### src/rtl/spi_cmd_sequencer.sv
// Instruction queue and issue sequencer that feeds packed SPI instructions to the master.
// Supports one-shot draining of the queue and a replay mode that loops the stored program until abort.
module spi_cmd_sequencer #(
  parameter int AWIDTH = 7,
  parameter int DWIDTH = 8,
  parameter int NSLV   = 4,
  parameter int DEPTH  = 8,
  localparam int SSW   = (NSLV > 1) ? $clog2(NSLV) : 1,
  localparam int CW    = SSW + DWIDTH + AWIDTH + 3,
  localparam int LW    = $clog2(DEPTH + 1)
) (
  input  logic          clk_i,
  input  logic          rst_i,
  input  logic          cmd_valid_i,
  output logic          cmd_ready_o,
  input  logic [CW-1:0] cmd_data_i,
  input  logic          start_i,
  input  logic          abort_i,
  input  logic          repeat_en_i,
  input  logic [1:0]    cfg_in_i,
  input  logic          driver_read_i,
  output logic          master_en_o,
  output logic [CW-1:0] driver_data_o,
  output logic [1:0]    driver_cfg_o,
  output logic [LW-1:0] level_o,
  output logic          busy_o,
  output logic          done_o
);

  localparam int PW = $clog2(DEPTH);

  typedef enum logic [1:0] {
    IDLE,
    RUN,
    LAST,
    DONE
  } state_e;

  state_e        state_q, state_d;
  logic [PW-1:0] wr_ptr_q, wr_ptr_d;
  logic [PW-1:0] rd_ptr_q, rd_ptr_d;
  logic [PW-1:0] rep_ptr_q, rep_ptr_d;
  logic [PW-1:0] rep_next;
  logic [LW-1:0] level_q, level_d;
  logic [CW-1:0] data_q, data_d;
  logic [1:0]    cfg_q, cfg_d;
  logic          repeat_q, repeat_d;
  logic          push, pop;
  logic [CW-1:0] mem_q [DEPTH];

  assign busy_o        = (state_q != IDLE);
  assign master_en_o   = (state_q == RUN);
  assign done_o        = (state_q == DONE);
  assign level_o       = level_q;
  assign driver_data_o = data_q;
  assign driver_cfg_o  = cfg_q;
  // A replaying program is frozen, so the host may not append to it.
  assign cmd_ready_o   = (level_q < LW'(DEPTH)) && !(busy_o && repeat_q);
  assign rep_next      = rep_ptr_q + PW'(1);

  always_comb begin
    state_d   = state_q;
    wr_ptr_d  = wr_ptr_q;
    rd_ptr_d  = rd_ptr_q;
    rep_ptr_d = rep_ptr_q;
    level_d   = level_q;
    data_d    = data_q;
    cfg_d     = cfg_q;
    repeat_d  = repeat_q;
    push      = cmd_valid_i && cmd_ready_o && !abort_i;
    pop       = 1'b0;

    unique case (state_q)
      IDLE: begin
        if (start_i && (level_q != '0)) begin
          state_d   = RUN;
          repeat_d  = repeat_en_i;
          cfg_d     = cfg_in_i;
          rep_ptr_d = rd_ptr_q;
        end
      end
      RUN: begin
        if (driver_read_i) begin
          if (level_q == '0) begin
            state_d = LAST;
          end else if (repeat_q) begin
            // Walk the stored entries and wrap from the newest back to the oldest.
            data_d    = mem_q[rep_ptr_q];
            rep_ptr_d = (rep_next == wr_ptr_q) ? rd_ptr_q : rep_next;
          end else begin
            data_d = mem_q[rd_ptr_q];
            pop    = 1'b1;
          end
        end
      end
      LAST: state_d = DONE;
      DONE: state_d = IDLE;
      default: state_d = IDLE;
    endcase

    if (push) begin
      wr_ptr_d = wr_ptr_q + PW'(1);
    end
    if (pop) begin
      rd_ptr_d = rd_ptr_q + PW'(1);
    end
    unique case ({push, pop})
      2'b10:   level_d = level_q + LW'(1);
      2'b01:   level_d = level_q - LW'(1);
      default: level_d = level_q;
    endcase

    if (abort_i) begin
      state_d   = IDLE;
      wr_ptr_d  = '0;
      rd_ptr_d  = '0;
      rep_ptr_d = '0;
      level_d   = '0;
      repeat_d  = 1'b0;
    end
  end

  always_ff @(posedge clk_i) begin
    if (rst_i) begin
      state_q   <= IDLE;
      wr_ptr_q  <= '0;
      rd_ptr_q  <= '0;
      rep_ptr_q <= '0;
      level_q   <= '0;
      data_q    <= '0;
      cfg_q     <= '0;
      repeat_q  <= 1'b0;
    end else begin
      state_q   <= state_d;
      wr_ptr_q  <= wr_ptr_d;
      rd_ptr_q  <= rd_ptr_d;
      rep_ptr_q <= rep_ptr_d;
      level_q   <= level_d;
      data_q    <= data_d;
      cfg_q     <= cfg_d;
      repeat_q  <= repeat_d;
    end
  end

  // Storage needs no reset; the pointers and level define which entries are live.
  always_ff @(posedge clk_i) begin
    if (push) begin
      mem_q[wr_ptr_q] <= cmd_data_i;
    end
  end

endmodule
### config.mk
export PLATFORM = ihp-sg13g2
export DESIGN_NAME = spi_cmd_sequencer
export DESIGN_NICKNAME = d
export VERILOG_FILES = /design/src/rtl/spi_cmd_sequencer.sv
export SDC_FILE = /design/constraint.sdc
export NUM_CORES = 1
export LEC_CHECK = 0
export ABC_AREA = 1
export BUFFER_PORTS_ARGS = -buffer_cell sg13g2_buf_2
export CORE_ASPECT_RATIO = 2
export CORE_MARGIN = 25
export CORE_UTILIZATION = 40
export CTS_CLUSTER_DIAMETER = 50
export DETAILED_ROUTE_END_ITERATION = 8
export HOLD_SLACK_MARGIN = 0.05
export PLACE_DENSITY_LB_ADDON = 0.05
export SLEW_MARGIN = 30
export SYNTH_ARGS = -nofsm -noshare
export SYNTH_HDL_FRONTEND = slang
export SYNTH_SLANG_ARGS = --single-unit
export TNS_END_PERCENT = 1
### constraint.sdc
create_clock -name clk_i -period 1.04 [get_ports clk_i]
set_input_delay 0.052 -clock clk_i [delete_from_list [all_inputs] [get_ports clk_i]]
set_output_delay 0.052 -clock clk_i [all_outputs]
set_load 0.02 [all_outputs]
==> Word level (Yosys, flattened, before mapping) <==
Memories as Yosys holds them, arrays and structs flattened. A register that Yosys moved wholly into a read port is not among the register bits.
Cells that the tools add are included.
Widths: inputs -> output; s select.
{ "totals": {"in_bits": 29, "out_inout_bits": 30, "word_cells": 67, "register_bits": 38, "n_memories": 1, "mem_bits_rw": 160} }
{ "op_classes": {"reduce_logical": 18, "add_sub_neg": 5, "bitwise_logic": 1, "n_mux": 22, "eq_ne": 11, "magnitude_cmp": 1} }
{ "memory_table": {"columns": ["memory", "depth", "word_bits", "rd", "rd_ports_with_merged_regs", "write_ports", "line", "text"], "rows": [
  ["mem_q", 8, 20, 2, 2, 1, "49", "logic [CW-1:0] mem_q [DEPTH];"]
]} }
{ "op_table": {"columns": ["cell", "n"], "rows": [
  ["$mux 3", 9],
  ["$mux 20", 1],
  ["$add 3x1->3 const B", 3],
  ["$pmux 2 s4", 1],
  ["$pmux 4 s2", 1],
  ["$eq 2x2->1 const B", 3],
  ["$mux 1", 6],
  ["$mux 2", 3],
  ["$ne 2x2->1 const B", 3],
  ["$pmux 3 s2", 1],
  ["$reduce_and 3->1", 2],
  ["$reduce_bool 2->1", 3],
  ["$logic_and 1x1->1", 5],
  ["$reduce_and 5->1", 1],
  ["$add 4x1->4 const B", 1],
  ["$eq 2x1->1 const B", 2],
  ["$logic_not 4->1", 1],
  ["$lt 4x4->1 const B", 1],
  ["$ne 2x1->1 const B", 2],
  ["$reduce_bool 4->1", 1],
  ["$sub 4x1->4 const B", 1],
  ["$eq 3x3->1", 1],
  ["$logic_not 1->1", 2],
  ["$logic_not 2->1", 1],
  ["other kinds (3)", 3]
]} }

==> Depth between registers and ports, before layout <==
Gate-level depths: netlist of run 1.
{ "depth": {"depth_word": 9, "mapped_depth": 14, "mapped_depth_nobuf": 13} }

==> Least setup slack after synthesis of run 1 <==
Ideal clock, no wire load.
{ "synth_timing": {"kind": "register -> register", "from": "register level_q[0], in the netlist level_o[0]", "to": "register level_q[3], in the netlist level_o[3]", "synth_period_minus_slack_ps": 1195, "stages_incl_launch_ff": 14, "path_slack_ps": -155, "n_path_buf": 1, "required_ps": 919, "setup_time_ps": 121, "t_arrival_ps": 1074, "cell_sequence": "dfrbpq_1 > nor2_1 > nand2_1 > nand2_2 > nor2b_2 > buf_4 > nand2_2 > nand2_1 > a21oi_2 > nand2_1 > nand3_1 > nand2_1 > nand2_1 > nor2_1"} }
{ "synth_between": {"elab_chain_len": 6, "elab_cells_between_ends": 14, "classes_between": "add/sub: 2; order compare: 1; eq/ne: 2; mux: 4; reduce/logical: 5"} }
{ "synth_rtl": {"columns": ["element", "line", "text"], "rows": [
  ["start: declaration", "44", "logic [LW-1:0] level_q, level_d;"],
  ["start signal: assignment", "138", "level_q <= level_d;"],
  ["$lt 4x4->1 or $logic_not 4->1 (tied branches)", "58, 84", null],
  ["$logic_and 1x1->1 or $mux 1 (tied branches)", "58, 84", null],
  ["$logic_and 1x1->1 or $mux 1 (tied branches)", "70, 83", null],
  ["$logic_and 1x1->1 or $mux 1 (tied branches)", "70, 73", null],
  ["$eq 2x1->1 or $eq 2x2->1 (tied branches)", "107", "unique case ({push, pop})"],
  ["$pmux 4 s2 or $reduce_bool 2->1 (tied branches)", null, null]
]} }
Parallel ways exist; a longest one is shown, timed or not.
A chain may end at the register's enable or synchronous reset.

==> Final worst setup path of run 1 <==
{ "layout_timing": {"from": "register state_q[1]", "to": "register data_q[16], in the netlist driver_data_o[16]"} }
{ "layout_between": {"elab_chain_len": 2} }
{ "layout_rtl": {"columns": ["element", "line", "text"], "rows": [
  ["start: declaration", "39", "state_e state_q, state_d;"],
  ["start signal: assignment", "134", "state_q <= state_d;"],
  ["$eq 2x1->1", "73", "unique case (state_q)"],
  ["$reduce_and 3->1 (no source line)", null, null],
  ["end signal: assignment", "139", "data_q <= data_d;"],
  ["end: declaration", "45", "logic [CW-1:0] data_q, data_d;"]
]} }
Every way passes these cells.

==> metrics.yaml, run 1 <==
sta:
  min_period_over_period_pct: 115.6
  setup_tns_ns: -19.51
  fin_crit_ns: 1.203
  fmax_ghz: 0.8315
  fin_ws_ns: -0.1627
  finalHoldViolCount: 0
  report.final.slew_viol_count: 0
  tightest_slew_ns: 0.2423
  slew-limit-headroom_pct: 90.34
  drv_fanout: 0
  timing.clock.skew_ns: 0.006543
  rsz0062_at_grt: "true"
  setup_viol: 192
cts:
  tritoncts: "done"
  numClockSinks: 204
  cts.clk_slew.worst_paths_ns: 0.02
  htreeDepth: 3
  clock_latency_ns: 0.27
  cts-root-buf: "buf_16"
  clk_path_buf_depth: 3
  numCtsBuffers: 38
setup_path:
  reg2reg_from: "state_q[1]$_SDFFE_PP0P_"
  r2r-end: "driver_data_o[16]$_SDFFE_PP0P_"
  reg2reg_depth: 12
  cp_data_required_time_ns: 1.17
  critPathArrivalTime_ns: 1.33
  ff2ff_setup_slack_ns: -0.16
  crit_path_max_fanout: 8
  end_kind: "register"
  critPathLaunchType: "register"
  criticalPathCategory: "register to register"
floorplan:
  die_w_microns: 207.8
  dieArea_sq_um: 75980
  coreArea_sq_um: 49240
  initial_core_util_pct: 40.46
  n_tap_cell: 0
  io-pin-count: 59
  chipHeight_microns: 365.6
  core.rowCount: 83
global_routing:
  grt_usage_pct: 9.277
  antenna_found_initial: 0
  grt_pass1_vias: 10560
  grtUsagemetal2_pct: 26.48
  metal3_usage_pct: 11.81
  top_usage_layer: "Metal2"
  overflow: 0
  grt_use_metal4_pct: 0.3408
  grt_pass1_wl_mm: 77.32
  grt_start_max_net_pins: 9
synthesis:
  synthTopCellsByArea: "dfrbpq_1, o21ai_1, a21oi_1"
  yosysTopAreaCell: "dfrbpq_1"
  syn_area_per_cell_sq_um: 14.44
  yosysSeqAreaShare_pct: 50.16
  syn_area_sq_um: 19920
  synth_top_area_share_pct: 50.16
  ys_ff_latch: 204
  yosysUniqueCellTypes: 28
  netlist_instances: 1380
  yosysWarningCount: 1
  synth_flop_cell: "dfrbpq_1"
cells_and_area:
  n_antenna_cell: 0
  fillers: 2806
  fin_nets: 1894
  syn2layout_area_growth_pct: 37.53
  drive_above_1_share_pct: 17.22
  final_common_cell: "o21ai_1"
  final_cell_mix: "o21ai_1, tiehi, dfrbpq_1"
power:
  power.total_mw: 21.31
  comb_power_share_pct: 5.6
  power_leakage_nw: 1548
  switchingPower_mw: 3.623
  clockPowerShare_pct: 42.3
  seqPwrFrac_pct: 52.1
  p_int_mw: 17.68
  ir_drop_mv: 16.02
  switching_share_pct: 17.00
  power_density_nw_per_um2: 777.7
detailed_routing:
  drc: 0
  antenna_left: 0
  wl_mm: 51.99
  wl_per_cell_microns: 27.71
  initialDrtViolationCount: 683
  vias_per_cell: 5.818
  vias: 10910
  first_pass_iters: 5
worst_hold_path:
  hold_depth: 5
  holdPathEnd: "state_q[1]$_SDFFE_PP0P_"
  hp-class: "input pin to register"
  holdCritStartpoint: "driver_read_i"
placement:
  portBuffers: 58
  dp_hpwl_mm: 40.95
  place_congestion: 0.5056
outcome:
  status: "complete, but fails checks"
  violations: "negative setup slack"
job:
  cap_viol_max_count: 0
[worst max-delay path, cell delays in order (launching register included)]
cell,delay [ns]
dfrbpq_2,0.19
inv_2,0.04
nand2_2,0.05
nor2_2,0.05
nand2_2,0.07
nor2b_2,0.10
buf_2,0.11
buf_8,0.09
buf_16,0.08
nand3_1,0.11
nand2_1,0.06
a21oi_1,0.04
nor2_1,0.07
[sequential cells by signal, indices dropped and copies added (netlist names), named ones only]
| signal | flops |
|---|---|
| driver_data_o | 20 |
| driver_cfg_o | 2 |
| mem_q | 160 |
| level_o | 4 |
| repeat_q | 1 |
| rd_ptr_q | 3 |
| wr_ptr_q | 3 |
| rep_ptr_q | 3 |
| state_q | 2 |
[cells in the mapped netlist (20+ instances only)]
master / number
nand2b_1: 41
buf_2: 51
nand3b_1: 20
a21oi_1: 173
inv_1: 127
nor2_1: 31
dfrbpq_1: 204
nand2_1: 187
o21ai_1: 311
nand3_1: 114
buf_1: 58
[logic make-up (layout without fill, tap and decap cells)]
logic type             Yosys count  after routing  share of synthesized area (%)
AO/OA/AOI/OAI                  496            496                          22.72
XOR/XNOR                         6              6                         0.4371
buffers and inverters          243            536                          8.524
flip-flops                     204            204                          50.16
other                            1            204                        0.03643
AND/OR/NAND/NOR                430            430                          18.12
[stage by stage]
stage | hold WS [ns] | std cells | instance area [sq um] | utilization (%) | setup slack [ns]
floorplan | 0.1514 | 1583 | 21400 | - | -0.1393
global placement | 0.2196 | 1782 | 24280 | 49.31 | -0.3137
detailed placement | 0.2229 | 1784 | 24290 | 49.34 | -0.3423
CTS | 0.07201 | 1872 | 27110 | 55.05 | -0.1927
global route | 0.09985 | 1876 | 27400 | 55.64 | -0.2913
finish | 0.1124 | 1876 | 27400 | 55.64 | -0.1627
[worst max path at each step]
stage	startpoint	endpoint	depth (start not counted)
4_1_cts	state_q[1]$_SDFFE_PP0P_	level_o[3]$_SDFFE_PP0P_	13
3_5_place_dp	state_q[1]$_SDFFE_PP0P_	mem_q[2][7]$_DFFE_PP_	9
3_3_place_gp	state_q[1]$_SDFFE_PP0P_	mem_q[0][7]$_DFFE_PP_	9
2_1_floorplan	state_q[1]$_SDFFE_PP0P_	mem_q[7][10]$_DFFE_PP_	10
5_1_grt	state_q[1]$_SDFFE_PP0P_	mem_q[3][13]$_DFFE_PP_	11
6_report	state_q[1]$_SDFFE_PP0P_	driver_data_o[16]$_SDFFE_PP0P_	12
[layout make-up]
class | count | area (sq um) | share of cell area (%)
clock buffers | 46 | 2021 | 7.376
clock inverters | 5 | 34.47 | 0.1258
inverters | 129 | 709.4 | 2.589
multi-input cells | 932 | 8334 | 30.41
flip-flops and latches | 204 | 10000 | 36.51
tie cells | 204 | 1481 | 5.403
repair buffers | 356 | 4819 | 17.59
[power groups by stage]
stage	Combinational, mW	Sequential, mW	Clock (mW)
6_report	1.20	11.1	9.02
2_1_floorplan	0.722	11.1	0
4_1_cts	1.17	11.1	9.10
5_1_grt	1.35	11.1	9.39
3_5_place_dp	1.10	11.2	0
3_3_place_gp	1.09	11.2	0
[layer usage]
| metal | routed length [microns] | part of all wire, % |
|---|---|---|
| Metal3 | 18710 | 36 |
| Metal2 | 30510 | 59 |
| Metal5 | 3 | 0.0058 |
| Metal4 | 2764 | 5.3 |
[what timing repair did]
action                     in CTS  in global routing
setup buffers                  12                  4
resized for setup              46                 41
hold buffers                   25                  0
setup endpoints to repair     196                201
hold endpoints to repair       23                  0
pin swaps                      19                 13
(Power assumes the default switching activity.)
==> run 2, diff against run 1 <==
--- a/config.mk
+++ b/config.mk
@@ -9,7 +9,7 @@
 export BUFFER_PORTS_ARGS = -buffer_cell sg13g2_buf_2
 export CORE_ASPECT_RATIO = 2
 export CORE_MARGIN = 25
-export CORE_UTILIZATION = 40
+export CORE_UTILIZATION = 55
 export CTS_CLUSTER_DIAMETER = 50
 export DETAILED_ROUTE_END_ITERATION = 8
 export HOLD_SLACK_MARGIN = 0.05
==> metrics.yaml, run 2 (synthesis gave the netlist of run 1 again) <==
placement:
  dp.cells: 1779
  place_congestion: 0.5102
  dp_hpwl_mm: 39.48
  portBuffers: 58
  post-place-ws_ns: -0.4619
floorplan:
  dieArea_sq_um: 58910
  n_tap_cell: 0
  die_w_microns: 184.6
  chipHeight_microns: 319.2
  coreArea_sq_um: 35440
  io-pin-count: 59
  core.rowCount: 70
  initial_core_util_pct: 56.23
cts:
  tritoncts: "done"
  clock_latency_ns: 0.29
  cts.clk_slew.worst_paths_ns: 0.02
  numCtsBuffers: 38
  htreeDepth: 3
  cts-root-buf: "buf_8"
  clk_path_buf_depth: 3
  numClockSinks: 204
power:
  power_density_nw_per_um2: 762.5
  power_leakage_nw: 723.6
  ir_drop_mv: 16.56
  power.total_mw: 20.48
sta:
  fin_ws_ns: -0.2110
  setup_viol: 194
  fin_crit_ns: 1.251
  drv_fanout: 0
  finalHoldViolCount: 0
  min_period_over_period_pct: 120.3
  report.final.slew_viol_count: 0
  hold_ws_ns: 0.07430
  slew-limit-headroom_pct: 89.49
  timing.clock.skew_ns: 0.01243
  tightest_slew_ns: 0.2636
  rsz0062_at_grt: "true"
  fmax_ghz: 0.7994
job:
  cap_viol_max_count: 0
detailed_routing:
  initialDrtViolationCount: 945
  first_pass_iters: 5
  wl_metal2_mm: 27.38
  wl_metal4_mm: 6.703
  wl_mm: 50.92
  metal3_wirelength_mm: 16.80
  vias_per_cell: 6.101
  vias: 11380
  wl_per_cell_microns: 27.30
  dr.max_layer_used: "Metal5"
  antenna_left: 0
  drc: 0
global_routing:
  overflow: 0
  grt_pass1_wl_mm: 76.33
  antenna_found_initial: 0
  grt_pass1_vias: 10470
  grt_usage_pct: 11.58
  grt_start_max_net_pins: 9
setup_path:
  cp_common_cell: "nor2_2"
  cp_data_required_time_ns: 1.19
  reg2reg_from: "state_q[1]$_SDFFE_PP0P_"
  reg2reg_depth: 10
  crit_path_max_fanout: 7
  cp_cell_sequence: "nor2_2 > nor2_2 > nor2_2 > nand2_2 > buf_1 > inv_2 > nand4_1 > buf_4 > buf_4 > o21ai_1"
  critPathCapture: "mem_q[6][8]$_DFFE_PP_"
  critPathLaunchType: "register"
  critPathArrivalTime_ns: 1.40
  r2r-end: "mem_q[6][8]$_DFFE_PP_"
  worstSetupStartpoint: "state_q[1]$_SDFFE_PP0P_"
  crit_path_top_delay_cell: "dfrbpq_2"
  critPathMaxStageDelay_ns: 0.19
  end_kind: "register"
  criticalPathCategory: "register to register"
  ff2ff_setup_slack_ns: -0.21
cells_and_area:
  syn2layout_area_growth_pct: 34.83
  final_common_cell: "o21ai_1"
  fin_nets: 1882
  drive_above_1_share_pct: 17.40
  final_cell_mix: "o21ai_1, tiehi, dfrbpq_1"
  post-route-util_pct: 75.81
  regMostFlops: "mem_q"
  largest_reg_flops: 160
  layout.cells.non_filler: 1865
outcome:
  status: "complete, but fails checks"
  violations: "negative setup slack"
worst_hold_path:
  hp-class: "input pin to register"
-- run 2: cell types whose count changed in the layout (fill, tap and decap cells not counted), moves of 4 or more --
cell / delta
buf_16: -10
buf_4: +8
buf_8: -11
inv_1: -4
nand2_1: -10
nand2_2: +10
nor2_1: +4
nor2_2: -4
-- run 2: worst min-delay path by stage --
| stage | endpoint | cells after the start | start | slack [ns] |
|---|---|---|---|---|
| floorplan | mem_q[7][0]$_DFFE_PP_ | 2 | cmd_data_i[0] | 0.15 |
| global placement | repeat_q$_SDFFE_PP0P_ | 3 | repeat_en_i | 0.22 |
| detailed placement | mem_q[7][16]$_DFFE_PP_ | 3 | cmd_data_i[16] | 0.23 |
| CTS | state_q[1]$_SDFFE_PP0P_ | 5 | driver_read_i | 0.06 |
| global route | state_q[1]$_SDFFE_PP0P_ | 5 | driver_read_i | 0.10 |
| finish | state_q[1]$_SDFFE_PP0P_ | 5 | driver_read_i | 0.07 |
-- run 2: area by class of cell --
cell class | instances | area [sq um]
Fill cell | 1640 | 8571
Timing Repair Buffer | 344 | 4427
Sequential cell | 204 | 10010
Clock buffer | 46 | 1825
Multi-Input combinational cell | 932 | 8366
Inverter | 129 | 716.7
Tie cell | 204 | 1481
Clock inverter | 3 | 23.59
Antenna cell | 3 | 16.33
-- run 2: worst max-delay path: cells and delay by family, from the launching register on --
family / cells / cell delay (ns)
simple gates: 5 / 0.43
buf+inv: 4 / 0.40
flops: 1 / 0.19
compound gates: 1 / 0.10
-- run 2: power by group --
group          internal (mW)  total [mW]  switching, mW
Combinational          0.498        1.19          0.691
Sequential              10.9        11.1          0.158
Clock                   5.60        8.20           2.60
Total                   17.0        20.5           3.45
-- run 2: metal layers --
metal	global-route usage, %	up-vias
Metal3	13.37	650
Metal1	-	5561
Metal5	0	-
Metal4	2.970	5
Metal2	32.32	5163
-- run 2: metrics by stage --
stage	instance area [sq um]	TNS [ns]
after detailed placement	23960	-23.80
final	26860	-21.35
after floorplan	21400	-12.57
after global routing	26850	-36.23
after CTS	26530	-16.08
after global placement	23940	-12.77
-- run 2: timing repair --
action,4_1_cts,5_1_grt
gates cloned,0,0
resized for setup,57,48
setup buffers,3,6
hold endpoints to repair,25,0
pin swaps,1,18
hold buffers,25,0
setup endpoints to repair,194,196
